--- src/rtl/operand_fetch_pkg.sv ---
// ============================================================================
// operand_fetch_pkg : shared widths, FSM state type and hazard helpers
// Revision 1.0
// ============================================================================
`default_nettype none

package operand_fetch_pkg;

    localparam int DATA_W = 8;
    localparam int ADDR_W = 3;
    localparam int NREGS  = 8;

    typedef enum logic [1:0] {
        IDLE  = 2'd0,
        STALL = 2'd1,
        OUT   = 2'd2
    } of_state_e;

    typedef struct packed {
        logic [ADDR_W-1:0] src1;
        logic [ADDR_W-1:0] src2;
        logic [ADDR_W-1:0] dest;
        logic              dest_en;
    } instr_t;

    // r0 never waits; a write landing this cycle satisfies the read through bypass
    function automatic logic src_ready(input logic [ADDR_W-1:0] r,
                                       input logic [NREGS-1:0]  pend,
                                       input logic              wb_en,
                                       input logic [ADDR_W-1:0] wb_dest);
        return (r == '0) || !pend[r] || (wb_en && (wb_dest == r));
    endfunction

    function automatic logic [DATA_W-1:0] operand_val(input logic [ADDR_W-1:0] r,
                                                      input logic [DATA_W-1:0] rd,
                                                      input logic              wb_en,
                                                      input logic [ADDR_W-1:0] wb_dest,
                                                      input logic [DATA_W-1:0] wb_data);
        if (r == '0)
            return '0;
        else if (wb_en && (wb_dest == r))
            return wb_data;
        else
            return rd;
    endfunction

endpackage

`default_nettype wire

--- src/rtl/operand_fetch_scoreboard.sv ---
// ============================================================================
// op_scoreboard : per-register write-pending bits; a set wins over a clear
// Revision 1.0
// ============================================================================
`default_nettype none

module op_scoreboard
    import operand_fetch_pkg::*;
(
    input  logic              clk,
    input  logic              rst,
    input  logic              set_i,
    input  logic [ADDR_W-1:0] set_idx_i,
    input  logic              clr_i,
    input  logic [ADDR_W-1:0] clr_idx_i,
    output logic [NREGS-1:0]  pending_o
);

    logic [NREGS-1:0] pending_q;
    logic [NREGS-1:0] pending_d;

    always_comb begin
        pending_d = pending_q;
        if (clr_i)
            pending_d[clr_idx_i] = 1'b0;
        if (set_i)
            pending_d[set_idx_i] = 1'b1;
    end

    always_ff @(posedge clk) begin
        if (!rst)
            pending_q <= '0;
        else
            pending_q <= pending_d;
    end

    assign pending_o = pending_q;

endmodule

`default_nettype wire

--- src/rtl/operand_fetch.sv ---
// ============================================================================
// operand_fetch : issue-stage operand read with RAW/WAW stall and WB bypass
// Revision 1.0
// ============================================================================
`default_nettype none

module operand_fetch
    import operand_fetch_pkg::*;
(
    input  logic              clk,
    input  logic              rst,
    input  logic              iss_valid,
    output logic              iss_ready,
    input  logic [ADDR_W-1:0] iss_src1,
    input  logic [ADDR_W-1:0] iss_src2,
    input  logic [ADDR_W-1:0] iss_dest,
    input  logic              iss_dest_en,
    output logic [ADDR_W-1:0] rd_addr_1,
    output logic [ADDR_W-1:0] rd_addr_2,
    input  logic [DATA_W-1:0] rd_data_1,
    input  logic [DATA_W-1:0] rd_data_2,
    input  logic              wb_en,
    input  logic [ADDR_W-1:0] wb_dest,
    input  logic [DATA_W-1:0] wb_data,
    output logic              op_valid,
    input  logic              op_ready,
    output logic [DATA_W-1:0] op_a,
    output logic [DATA_W-1:0] op_b,
    output logic [ADDR_W-1:0] op_dest,
    output logic              op_dest_en
);

    of_state_e         state_q, state_d;
    instr_t            held_q, held_d;
    instr_t            cand;
    logic [DATA_W-1:0] op_a_q, op_a_d;
    logic [DATA_W-1:0] op_b_q, op_b_d;
    logic [ADDR_W-1:0] op_dest_q, op_dest_d;
    logic              op_dest_en_q, op_dest_en_d;
    logic [NREGS-1:0]  pending;
    logic              waw;
    logic              hazard;
    logic              accept;
    logic              evaluate;
    logic              capture;
    logic              set_en;

    // A stalled instruction keeps being evaluated from its latched copy
    always_comb begin
        if (state_q == STALL) begin
            cand = held_q;
        end else begin
            cand.src1    = iss_src1;
            cand.src2    = iss_src2;
            cand.dest    = iss_dest;
            cand.dest_en = iss_dest_en;
        end
    end

    assign rd_addr_1 = cand.src1;
    assign rd_addr_2 = cand.src2;

    assign iss_ready = rst && ((state_q == IDLE) || ((state_q == OUT) && op_ready));
    assign accept    = iss_valid && iss_ready;

    assign waw    = cand.dest_en && (cand.dest != '0) && pending[cand.dest]
                    && !(wb_en && (wb_dest == cand.dest));
    assign hazard = !src_ready(cand.src1, pending, wb_en, wb_dest)
                    || !src_ready(cand.src2, pending, wb_en, wb_dest)
                    || waw;

    assign evaluate = accept || (state_q == STALL);
    assign capture  = evaluate && !hazard;
    assign set_en   = capture && cand.dest_en && (cand.dest != '0);

    always_comb begin
        state_d      = state_q;
        held_d       = held_q;
        op_a_d       = op_a_q;
        op_b_d       = op_b_q;
        op_dest_d    = op_dest_q;
        op_dest_en_d = op_dest_en_q;
        case (state_q)
            IDLE, STALL, OUT: begin
                if (evaluate) begin
                    if (hazard) begin
                        state_d = STALL;
                        held_d  = cand;
                    end else begin
                        state_d      = OUT;
                        op_a_d       = operand_val(cand.src1, rd_data_1, wb_en, wb_dest, wb_data);
                        op_b_d       = operand_val(cand.src2, rd_data_2, wb_en, wb_dest, wb_data);
                        op_dest_d    = cand.dest;
                        op_dest_en_d = cand.dest_en;
                    end
                end else if ((state_q == OUT) && op_ready) begin
                    state_d = IDLE;
                end
            end
            default: state_d = IDLE;
        endcase
    end

    always_ff @(posedge clk) begin
        if (!rst) begin
            state_q      <= IDLE;
            held_q       <= '0;
            op_a_q       <= '0;
            op_b_q       <= '0;
            op_dest_q    <= '0;
            op_dest_en_q <= 1'b0;
        end else begin
            state_q      <= state_d;
            held_q       <= held_d;
            op_a_q       <= op_a_d;
            op_b_q       <= op_b_d;
            op_dest_q    <= op_dest_d;
            op_dest_en_q <= op_dest_en_d;
        end
    end

    op_scoreboard u_scoreboard (
        .clk       (clk),
        .rst       (rst),
        .set_i     (set_en),
        .set_idx_i (cand.dest),
        .clr_i     (wb_en),
        .clr_idx_i (wb_dest),
        .pending_o (pending)
    );

    assign op_valid   = (state_q == OUT);
    assign op_a       = op_a_q;
    assign op_b       = op_b_q;
    assign op_dest    = op_dest_q;
    assign op_dest_en = op_dest_en_q;

endmodule

`default_nettype wire

--- config.mk ---
export PLATFORM = ihp-sg13g2
export DESIGN_NAME = operand_fetch
export DESIGN_NICKNAME = d
export VERILOG_FILES = /design/src/rtl/operand_fetch_pkg.sv /design/src/rtl/operand_fetch_scoreboard.sv /design/src/rtl/operand_fetch.sv
export SDC_FILE = /design/constraint.sdc
export NUM_CORES = 1
export LEC_CHECK = 0
export BUFFER_PORTS_ARGS = -buffer_cell sg13g2_buf_2
export CAP_MARGIN = 20
export CELL_PAD_IN_SITES_DETAIL_PLACEMENT = 2
export CELL_PAD_IN_SITES_GLOBAL_PLACEMENT = 2
export CORE_MARGIN = 20
export CORE_UTILIZATION = 35
export CTS_CLUSTER_DIAMETER = 40
export CTS_CLUSTER_SIZE = 4
export DETAILED_ROUTE_END_ITERATION = 7
export PLACE_DENSITY_LB_ADDON = 0.1
export SETUP_SLACK_MARGIN = 0.02
export SYNTH_ARGS = -nofsm -noshare
export SYNTH_HDL_FRONTEND = slang
export SYNTH_SLANG_ARGS = --single-unit
export TNS_END_PERCENT = 20
--- constraint.sdc ---
create_clock -name clk -period 2.3 [get_ports clk]
set_clock_uncertainty 0.15 [all_clocks]
set_input_delay 0 -clock clk [delete_from_list [all_inputs] [get_ports clk]]
set_output_delay 0 -clock clk [all_outputs]
set_load 0.02 [all_outputs]
======== Word level (Yosys, flattened, before mapping) ========
Index checks and enable logic that the tools add are counted.
word-level totals
  register bits ........................... 40
  input port bits ......................... 42
  output and inout port bits .............. 28
  word-level logic and storage cells ...... 82
cells by class
  $lt $le $gt $ge ......................... 6
  eq/ne operators ......................... 5
  mux-type cells .......................... 20
  bitwise operators ....................... 4
  reduce and logical (&&, ||, !) cells .... 37
operator list
  cell                                                                                  number
  8-bit two-way mux                                                                     6
  3-bit by 4-bit less-than comparator with 1-bit output (second input constant)         4
  1-bit logical AND                                                                     14
  10-bit two-way mux                                                                    1
  1-bit binary-select mux with 3-bit select                                             3
  3-bit equality test                                                                   3
  8-bit AND                                                                             1
  1-bit logical OR                                                                      8
  8-bit NOT                                                                             1
  8-bit bitwise OR                                                                      1
  1-bit demux with 3-bit select                                                         2
  3-bit by 1-bit greater-or-equal comparator with 1-bit output (second input constant)  2
  1-bit zero test                                                                       6
  3-bit zero test                                                                       2
  2-bit two-way mux                                                                     3
  3-bit AND reduction                                                                   2
  1-bit two-way mux                                                                     5
  3-bit nonzero test                                                                    1
  3-bit OR reduction                                                                    1
  2-bit by 1-bit equality test with 1-bit output (second input constant)                1
  2-bit equality test (second input constant)                                           1
  2-bit zero test                                                                       1
  2-bit AND reduction                                                                   1
  2-bit nonzero test                                                                    1
  1-bit NOT                                                                             1

======== Longest topological paths before layout ========
Gate-level depths: netlist (run 1).
  depth after elaboration ................. 15
  depth in mapped cells ................... 12

======== By module ========
A second synthesis (run 1) with hierarchy kept.
unflattened totals
  cells, all modules ...................... 392
  area total of the unflattened synthesis .. 5562.3 um^2
by module, submodules not included
  module         times used  cells each  area an instance (um^2)  sequential area each (um^2)
  operand_fetch  1           348         4849.2                   1567.6
  op_scoreboard  1           44          713.1                    391.9

======== Least setup slack after synthesis (run 1) ========
OpenSTA, ideal clock, no wires.
  kind .................................... reg-to-reg
  start ................................... register state_q[1]
  end ..................................... register state_q[1]
  library setup time ...................... 0.138 ns
  data arrival time ....................... 1.502 ns
  data required time ...................... 2.012 ns
  slack ................................... 0.510 ns
  cell stages (with the launch flop) ...... 12
  clock period less this slack ............ 1.790 ns
  path through ............................ dfrbpq_1 > nand2b_1 > buf_8 > mux2_1 > buf_4 > mux2_1 > mux4_1 > a22oi_1 > nand3_1 > buf_4 > buf_8 > a221oi_1
RTL lines
  element                 RTL line              text
  from (decl)             operand_fetch.sv:33   of_state_e state_q, state_d;
  from (signal assigned)  operand_fetch.sv:113  state_q <= state_d;

======== Worst setup path in the final report (run 1) ========
  start ................................... register state_q[1]
  end ..................................... register op_b_q[7], in the netlist op_b[7]
between the ends
  cells in the longest elaborated chain, start to end .. 12
RTL lines
  element                                         RTL line                                                       text
  2-bit by 1-bit equality test with 1-bit output  operand_fetch.sv:50, operand_fetch.sv:72, operand_fetch.sv:83
  10-bit two-way mux                              operand_fetch.sv:50                                            if (state_q == STALL) begin
  1-bit binary-select mux with 3-bit select       operand_fetch_pkg.sv:31                                        return (r == '0) || !pend[r] || (wb_en && (wb_dest == r));
  1-bit two-way mux (implied by the code)         operand_fetch_pkg.sv:31
  1-bit zero test                                 operand_fetch_pkg.sv:31
  1-bit logical OR (2 in a row)                   operand_fetch_pkg.sv:31
  1-bit zero test, on equally long branches       operand_fetch.sv:68, operand_fetch.sv:69
  1-bit logical OR                                operand_fetch.sv:69                                            || !src_ready(cand.src2, pending, wb_en, wb_dest)
  1-bit logical OR                                operand_fetch.sv:70                                            || waw;
  1-bit NOT (no source line)                      -
  3-bit AND reduction (no source line)            -
  to (signal assigned)                            operand_fetch.sv:116                                           op_b_q <= op_b_d;
  to (decl)                                       operand_fetch.sv:37                                            logic [DATA_W-1:0] op_b_q, op_b_d;
Parallel ways exist; a longest one is shown, timed or not. The select of a mux whose other input is x is not followed.
A chain may end at the register's enable or synchronous reset.

==> results of run 1 <==
## worst reg2reg max path, stage delays in order (launching register included)
cell      delay (ns)
dfrbpq_1        0.24
nand2b_2        0.16
buf_2           0.16
mux2_1          0.26
a22oi_1         0.13
nand4_1         0.15
a22oi_1         0.18
nand3_1         0.17
buf_2           0.17
buf_8           0.11
mux2_1          0.14
## kinds of logic after synthesis
group / share of synthesized area (%)
xor gates and xnor gates: 1.12
AOI/OAI and AO/OA: 9.31
buffers and inverters: 6.55
DFF: 36.9
and+or+nand+nor: 26.7
other: 0.140
muxes: 19.3
## area by class of cell
cell class	instances	share of cell area, %
Timing Repair Buffer	121	19.6
Multi-Input combinational cell	265	44.3
Tie cell	39	4.28
Sequential cell	39	28.9
Clock buffer	9	1.97
Inverter	11	0.905
Clock inverter	1	0.0822
## sequential cells by signal (all words and copies together), names as in the netlist
signal / flops
held_q: 10
op_dest_en: 1
op_dest: 3
op_a: 8
u_scoreboard.pending_o: 7
state_q: 2
op_b: 8
## final timing paths
path                            depth (start not counted)                   endpoint  slack [ns]
worst max-delay path                                   10                    op_b[7]        0.16
worst min-delay path                                    4                    op_b[3]       0.008
worst max register to register                         10                    op_b[7]        0.16
worst min register to register                          2  u_scoreboard.pending_o[2]        0.20
## where the power goes
group | internal, mW | total [mW] | switching, mW
clock network | 0.145 | 0.324 | 0.178
logic | 0.165 | 0.328 | 0.162
registers | 0.964 | 0.982 | 0.0181
total | 1.27 | 1.63 | 0.359
## cells in the final DEF (no fill, tap or decap), types with 2 or more instances in the layout
cell	count
buf_2	73
mux2_1	53
and2_1	48
dfrbpq_1	39
tiehi	39
dlygate4sd3_1	30
nand2_1	28
nand3_1	22
nor2_1	19
nor2b_1	19
o21ai_1	17
a21oi_1	17
buf_1	17
inv_1	12
nand2b_1	9
buf_4	9
a22oi_1	6
nand4_1	6
a221oi_1	4
a21o_1	4
xor2_1	2
xnor2_1	2
nor3_1	2
## stage by stage
step / setup WS, ns / hold slack (ns)
6_report: 0.163 / 0.00808
5_1_grt: 0.0219 / 0.00735
4_1_cts: 0.131 / 0.00563
3_5_place_dp: 0.161 / 0.0573
3_3_place_gp: 0.245 / 0.0549
2_1_floorplan: 0.510 / -0.0187
## repair_timing
action	4_1_cts	5_1_grt
resized for setup	0	2
endpoints found under the hold margin	25	0
hold buffers	30	0
setup endpoints to repair	0	16
## layer usage
metal	share of wire (%)	track usage, %	vias up
Metal5	0	0	-
Metal4	1.1	0	0
Metal3	41	11.6	40
Metal2	57	20.9	1336
Metal1	-	-	1440
==> out/qor.yml, run 1 <==
outcome:
  outcome: "complete, no violations"
logic_synthesis:
  synthTopCellsByArea: "dfrbpq_1 (37%), mux2_1 (19%), and2_1 (8.4%), nand2_1 (3.9%), nand3_1 (3.9%)"
  yosysWarnings: 1
  syn_area_um2: 5180
  synthCells: 343
  synth.largest_area_cell: "dfrbpq_1"
  ys_seq_area_share_pct: 36.9
  synth_commonest_cells: "mux2_1 (53), and2_1 (48), dfrbpq_1 (39)"
  yosysMostFrequentCell: "mux2_1"
  ys_types: 29
  synth_top_area_share_pct: 36.9
  synth.avg_cell_area_um2: 15.1
  synth_ff_type: "dfrbpq_1"
  yosys_register_bits: 39
timing:
  drv_slew: 0
  slew_headroom_pct: 83.0
  drv_fanout: 0
  rsz0062_at_grt: "false"
  hold_viol: 0
  fmaxAchievable_ghz: 0.468
  min_period_over_period_pct: 92.9
  setup_viol: 0
  fin_setup_tns_ns: 0
  max_slew.worst_pin.slew_ns: 0.425
  period_minus_slack_ns: 2.14
floorplan:
  start_util_pct: 36.4
  ioPinCount: 70
  tapCellCount: 0
  rows: 31
  die_y_um: 162
  dieArea_um2: 26100
  coreArea_um2: 14200
  die_x_um: 162
placement:
  portBuffers: 69
  place_congestion: 0.500
  place_area_um2: 5990
  dp_cells: 445
  dp_hpwl_um: 11100
finish:
  instances_no_fill: 485
  layout-area-overhead-vs-synth_pct: 27.7
  diodes: 0
  utilization_pct: 46.5
  drive_above_1_share_pct: 17.3
  nFillCells: 976
  nets: 528
  regArea_um2: 1910
  final_cell_area_um2: 6620
  multiInputGateArea_um2: 2930
setup_path:
  crit_type: "reg -> reg"
  path_cells: "nand2b_2 > buf_2 > mux2_1 > a22oi_1 > nand4_1 > a22oi_1 > nand3_1 > buf_2 > buf_8 > mux2_1"
  cp_slowest_cell: "mux2_1"
  arrival_ns: 2.10
  startpoint_type: "flip-flop"
  critical-path-top-delay-family: "simple AND/OR/NAND/NOR gates"
  path_max_fanout: 8
  crit_path_end_kind: "flip-flop"
  crit_buf_inv: 3
  worst_r2r_startpoint: "state_q[1]"
  crit_path_max_incr_delay_ns: 0.26
  startpoint: "state_q[1]"
  worstPathRequired_ns: 2.26
run:
  max_cap_viol_count: 0
detailed_routing:
  routedWlPerCell_um: 31.3
  vias: 2816
  via_per_inst: 5.81
  routed_wl_um: 15200
  postRouteAntennaNets: 0
  drcViolationCount: 0
  metal4_length_um: 172
  firstDrtPassIters: 4
  routed-wl-metal3_um: 6290
  wl_metal2_um: 8690
  drt_iter0_markers: 118
hold_path:
  min_from: "rd_data_2[3]"
  hold_class: "in -> reg"
clock_network:
  cts_tree: "done"
  cts_max_level: 3
  cts_setup_buffers: 0
  cts_sinks: 39
  clockBufferDepth: 2
  clkTransAtPathRegs_ns: 0.05
  cts-root-buf: "buf_4"
  clock_latency_ns: 0.23
  cts-buffers-inserted: 9
power:
  max-vdd-ir-drop_uv: 3760
  power_mw: 1.63
  p_leak_nw: 498
  p_per_area_nw_per_um2: 247
global_routing:
  track_usage_pct: 7.84
  antenna_found_initial: 0
  grt_max_degree: 9
  grt_first_pass_wirelength_um: 22700
  grt_overflow: 0
  grt_pass1_vias: 3133
Power figures use the tool's default switching activity.
==> inputs of run 2 (changes only) <==
- PLACE_DENSITY: default -> 0.88
- PLACE_DENSITY_LB_ADDON: 0.1 -> default
==> out/qor.yml, run 2 (synthesized netlist as in run 1, its figures left out) <==
clock_network:
  cts_max_level: 3  # unchanged
  cts_sinks: 39  # unchanged
  cts_tree: "done"
  clockBufferDepth: 2  # unchanged
  cts-root-buf: "buf_4"
  clkTransAtPathRegs_ns: 0.05  # about the same
  cts-buffers-inserted: 9  # unchanged
  clock_latency_ns: 0.23  # about the same
hold_path:
  whs_endpoint: "op_b[3]"
  min_from: "rd_data_2[3]"
  whs_path_depth: 4  # unchanged
  hold_class: "in -> reg"
detailed_routing:
  drcViolationCount: 0  # unchanged
  routedWlPerCell_um: 34.2  # +9.6%
  drt_iter0_markers: 243  # +110%
  vias: 3037  # +7.8%
  via_per_inst: 6.19  # +6.5%
  postRouteAntennaNets: 0  # unchanged
  firstDrtPassIters: 4  # unchanged
  routed_wl_um: 16800  # +11%
global_routing:
  antenna_found_initial: 0  # unchanged
  grt_overflow: 0  # unchanged
  track_usage_pct: 8.69  # +0.85 points
  grt_max_degree: 9  # unchanged
  grt_pass1_vias: 3200  # +2.1%
  grt_first_pass_wirelength_um: 25000  # +9.9%
timing:
  setup_viol: 0  # unchanged
  rsz0062_at_grt: "true"
  drv_fanout: 0  # unchanged
  period_minus_slack_ns: 2.21  # +0.0690 ns
  hold_viol: 0  # unchanged
  slew_headroom_pct: 90.2  # +7.1 points
  max_slew.worst_pin.slew_ns: 0.247  # -0.179 ns
  fmaxAchievable_ghz: 0.453  # -3.1%
  min_period_over_period_pct: 95.9  # +3.0 points
  drv_slew: 0  # unchanged
  fin_setup_tns_ns: 0  # unchanged
setup_path:
  path_max_fanout: 8  # unchanged
  crit_buf_inv: 3  # unchanged
  worstPathRequired_ns: 2.26  # about the same
  worst_r2r_endpoint: "op_a[0]"
  arrival_ns: 2.17  # +0.07 ns
  crit_type: "reg -> reg"
  crit_path_frequent_cell: "a21o_1"
  startpoint_type: "flip-flop"
  crit_path_end_kind: "flip-flop"
  startpoint: "state_q[0]"
  rrSetupSlack_ns: 0.09  # -0.07 ns
  r2r.worst_path.cells: 10  # unchanged
  critical-path-top-delay-family: "buffers and inverters"
  cp_slowest_cell: "dlygate4sd3_1"
  crit_path_max_incr_delay_ns: 0.40  # +0.14 ns
  path_cells: "nor2b_1 > buf_1 > o21ai_1 > a21o_1 > a21o_1 > buf_2 > nand2_1 > a21oi_1 > dlygate4sd3_1 > mux2_1"
  worst_r2r_startpoint: "state_q[0]"
finish:
  nets: 534  # +1.1%
  drive_above_1_share_pct: 18.1  # +0.81 points
  diodes: 0  # unchanged
  layout-area-overhead-vs-synth_pct: 28.7
  final_cell_mix: "buf_2 (75), mux2_1 (53), and2_1 (48)"
  final_cell_area_um2: 6670  # +0.79%
  largest_reg_flops: 10  # unchanged
  final_common_cell: "buf_2"
  regMostFlops: "held_q"
power:
  switching_power_uw: 370  # +3.2%
  p_int_mw: 1.28  # +0.48%
  p_clk_share_pct: 19.4  # -0.4 points
  max-vdd-ir-drop_uv: 3130  # -17%
  p_per_area_nw_per_um2: 248  # +0.28%
  p_leak_nw: 499  # +0.19%
  p_comb_share_pct: 21.0  # +0.9 points
  pwr-share-seq_pct: 59.6  # -0.5 points
  swShare_pct: 22.4  # +0.46 points
placement:
  place_congestion: 0.519  # +3.6%
  dp_hpwl_um: 11400  # +2.9%
  place_area_um2: 6010  # +0.45%
  portBuffers: 69  # unchanged
floorplan:
  tapCellCount: 0  # unchanged
  dieArea_um2: 26100  # unchanged
  rows: 31  # unchanged
  die_x_um: 162  # unchanged
  coreArea_um2: 14200  # unchanged
  die_y_um: 162  # unchanged
  ioPinCount: 70  # unchanged
  start_util_pct: 36.4  # unchanged
outcome:
  outcome: "complete, no violations"
run:
  max_cap_viol_count: 0  # unchanged
==> run 2: cell types whose count changed in the layout (fill, tap and decap cells not counted), sizes merged <==
cell | previous run | this run
dlygate4sd3 | 30 | 29
buf | 100 | 107
==> run 2: tightest hold or removal path, stage by stage <==
cell     delay (ns)
buf_2          0.06
mux2_1         0.12
nor2b_1        0.08
mux2_1         0.11
==> run 2: per-stage QoR <==
| stage | hold WS, ns | util [%] | power (mW) | std cells | setup WS, ns |
|---|---|---|---|---|---|
| 2_1_floorplan | -0.0187 | - | 1.19 | 381 | 0.510 |
| 5_1_grt | 0.00607 | 46.9 | 1.72 | 491 | -0.00514 |
| 4_1_cts | 0.00637 | 46.5 | 1.63 | 487 | 0.0483 |
| 3_3_place_gp | 0.0548 | 42.3 | 1.28 | 448 | 0.285 |
| 6_report | 0.0233 | 46.9 | 1.65 | 491 | 0.0942 |
| 3_5_place_dp | 0.0777 | 42.3 | 1.29 | 448 | 0.0885 |
==> run 2: how the worst max path moves through the flow <==
stage | to | slack (ns) | cells past startpoint
3_5_place_dp | u_scoreboard.pending_o[1] | 0.09 | 9
3_3_place_gp | op_b[3] | 0.28 | 10
6_report | op_a[0] | 0.09 | 10
4_1_cts | u_scoreboard.pending_o[1] | 0.05 | 9
2_1_floorplan | state_q[1] | 0.51 | 11
5_1_grt | op_a[0] | -0.005 | 10
==> run 2: routing by layer <==
layer,up-vias,routed length [um],track usage [%]
Metal5,-,11,0
Metal4,5,1160,0.734
Metal3,118,6220,11.4
Metal2,1462,9420,24.3
Metal1,1452,-,-
==> run 2: power groups by stage <==
stage	Combinational, mW	Clock, mW	Sequential [mW]
6_report	0.347	0.321	0.984
5_1_grt	0.372	0.364	0.986
4_1_cts	0.329	0.320	0.983
3_5_place_dp	0.294	0	0.995
3_3_place_gp	0.286	0	0.993
2_1_floorplan	0.189	0	1.00
==> run 2: area by class of cell <==
type | instances | area [um^2]
flip-flops and latches | 39 | 1910
tie cells | 39 | 283
inverters | 11 | 59.9
multi-input cells | 265 | 2940
clock inverters | 1 | 5.44
fillers | 953 | 7560
clock buffers | 9 | 131
repair buffers | 127 | 1340
==> run 2: repair_timing <==
item,4_1_cts,5_1_grt
gates resized for setup,0,6
endpoints found under the setup margin,0,26
endpoints found under the hold margin,23,0
hold buffers,29,0
setup buffers,0,4
==> inputs of run 3 (changes only) <==
- BUFFER_PORTS_ARGS: -buffer_cell sg13g2_buf_2 -> default
- CORE_UTILIZATION: 35 -> 40
- DONT_BUFFER_PORTS: default -> 1
==> out/qor.yml, run 3 (synthesized netlist as in run 1, its figures left out) <==
outcome:
  outcome: "finished with violations"
  violations: "setup timing"
floorplan:
  rows: 29  # -6.5%
  tapCellCount: 0  # unchanged
  ioPinCount: 70  # unchanged
  coreArea_um2: 12400  # -13%
  die_x_um: 154  # -4.9%
  dieArea_um2: 23700  # -9.5%
  start_util_pct: 41.7  # +5.3 points
  die_y_um: 154  # -4.9%
detailed_routing:
  postRouteAntennaNets: 0  # unchanged
  wl_metal2_um: 11100  # +18%
  vias: 3476  # +14%
  drt_iter0_markers: 399  # +64%
  routed_wl_um: 22000  # +31%
  routedWlPerCell_um: 48.5  # +42%
  routed-wl-metal3_um: 8030  # +29%
  metal4_length_um: 2790  # +140%
  firstDrtPassIters: 5  # +1
  via_per_inst: 7.66  # +24%
  drcViolationCount: 0  # unchanged
timing:
  min_period_over_period_pct: 102  # +6.1 points
  hold_viol: 0  # unchanged
  slew_headroom_pct: 88.5  # -1.7 points
  setup_slack_ns: -0.0456  # -0.140 ns
  setup_viol: 2  # +2
  fmaxAchievable_ghz: 0.426  # -6.0%
  drv_fanout: 0  # unchanged
  drv_slew: 0  # unchanged
  max_slew.worst_pin.slew_ns: 0.288  # +0.0416 ns
  period_minus_slack_ns: 2.35  # +0.140 ns
setup_path:
  arrival_ns: 2.28  # +0.11 ns
  rrSetupSlack_ns: -0.05  # -0.14 ns
  worstPathRequired_ns: 2.23  # -0.03 ns
  crit_path_end_kind: "flip-flop"
  startpoint_type: "flip-flop"
  path_max_fanout: 8  # unchanged
  crit_type: "reg -> reg"
global_routing:
  grt_overflow: 0  # unchanged
  grt_max_degree: 31  # +22
  track_usage_pct: 10.3  # +1.7 points
  grt_pass1_vias: 3136  # -2.0%
  antenna_found_initial: 0  # unchanged
  grt_first_pass_wirelength_um: 26400  # +5.9%
finish:
  regMostFlops: "held_q"
  drive_above_1_share_pct: 4.85  # -13 points
  regArea_um2: 1910  # about the same
  final_cell_mix: "dlygate4sd3_1 (54), mux2_1 (53), and2_1 (48)"
  diodes: 0  # unchanged
  final_common_cell: "dlygate4sd3_1"
  nets: 497  # -6.9%
  multiInputGateArea_um2: 2940  # unchanged
  largest_reg_flops: 10  # unchanged
  instances_no_fill: 454  # -7.5%
  layout-area-overhead-vs-synth_pct: 25.4
  nFillCells: 781  # -18%
power:
  p_per_area_nw_per_um2: 257  # +3.6%
  switching_power_uw: 404  # +9.2%
  p_leak_nw: 406  # -19%
  pwr-share-seq_pct: 60.2  # +0.6 points
  swShare_pct: 24.2  # +1.8 points
  p_clk_share_pct: 20.5  # +1.1 points
  max-vdd-ir-drop_uv: 4880  # +56%
  p_int_mw: 1.26  # -1.4%
  p_comb_share_pct: 19.3  # -1.7 points
clock_network:
  clock_latency_ns: 0.24  # about the same
  cts-buffers-inserted: 9  # unchanged
  clkTransAtPathRegs_ns: 0.06  # about the same
  cts_tree: "done"
  clockBufferDepth: 2  # unchanged
  cts_max_level: 3  # unchanged
  cts-root-buf: "buf_4"
  cts_sinks: 39  # unchanged
placement:
  place_congestion: 0.519  # about the same
  dp_worst_setup_slack_ns: 0.0307  # -0.0579 ns
  dp_cells: 376  # -16%
  dp_hpwl_um: 10500  # -8.2%
  portBuffers: 0  # -100%
hold_path:
  hold_class: "in -> reg"
run:
  max_cap_viol_count: 0  # unchanged
[run 3: metal layers]
metal	share of wire (%)	track usage, %	vias up
Metal1	-	-	1381
Metal2	51	29.0	1783
Metal3	36	13.1	301
Metal4	13	1.47	11
Metal5	0.33	0	-
[run 3: repair_timing]
action                     4_1_cts  5_1_grt
setup endpoints to repair        2       39
pin swaps                        0        2
setup buffers                    0        9
resized for setup                0        9
hold buffers                    54        0
hold endpoints to repair        37        0
[run 3: layout make-up]
class	instances	share of cell area, %
Multi-Input combinational cell	265	45.2
Sequential cell	39	29.5
Timing Repair Buffer	90	18.0
Tie cell	39	4.36
Clock buffer	9	2.01
Inverter	11	0.921
Clock inverter	1	0.0838
[run 3: per-stage QoR]
| step | hold slack [ns] | power, mW | util (%) | cell area (um^2) | setup TNS (ns) |
|---|---|---|---|---|---|
| 2_1_floorplan | -0.0187 | 1.19 | - | 5460 | 0 |
| 3_3_place_gp | -0.0127 | 1.21 | 43.1 | 5350 | 0 |
| 3_5_place_dp | -0.0136 | 1.22 | 43.1 | 5350 | 0 |
| 4_1_cts | 0.00258 | 1.59 | 51.3 | 6360 | 0 |
| 5_1_grt | 0.0334 | 1.72 | 52.3 | 6500 | -0.467 |
| 6_report | 0.0445 | 1.67 | 52.3 | 6500 | -0.0478 |
[run 3: power groups by stage]
stage / combinational [mW] / clock (mW) / sequential, mW
2_1_floorplan: 0.189 / 0 / 1.00
3_3_place_gp: 0.200 / 0 / 1.01
3_5_place_dp: 0.207 / 0 / 1.01
4_1_cts: 0.266 / 0.318 / 1.00
5_1_grt: 0.335 / 0.379 / 1.01
6_report: 0.322 / 0.342 / 1.00
[run 3: path summary, 6_finish.rpt]
check                                  from    endpoint  cells past startpoint
worst max-delay path             state_q[1]  state_q[1]                     10
worst max register to register   state_q[1]  state_q[1]                     10
worst min-delay path            iss_src1[1]   held_q[8]                      4
worst min register to register   state_q[1]  state_q[1]                      1
[run 3: critical path, stage by stage, from the launching register on]
cell and delay, ns:
dfrbpq_2 0.22, nand2b_2 0.17, buf_1 0.11, mux2_1 0.25, xnor2_1 0.16, nand4_1 0.26
a22oi_1 0.24, nand3_1 0.14, buf_4 0.12, buf_2 0.14, a221oi_1 0.21
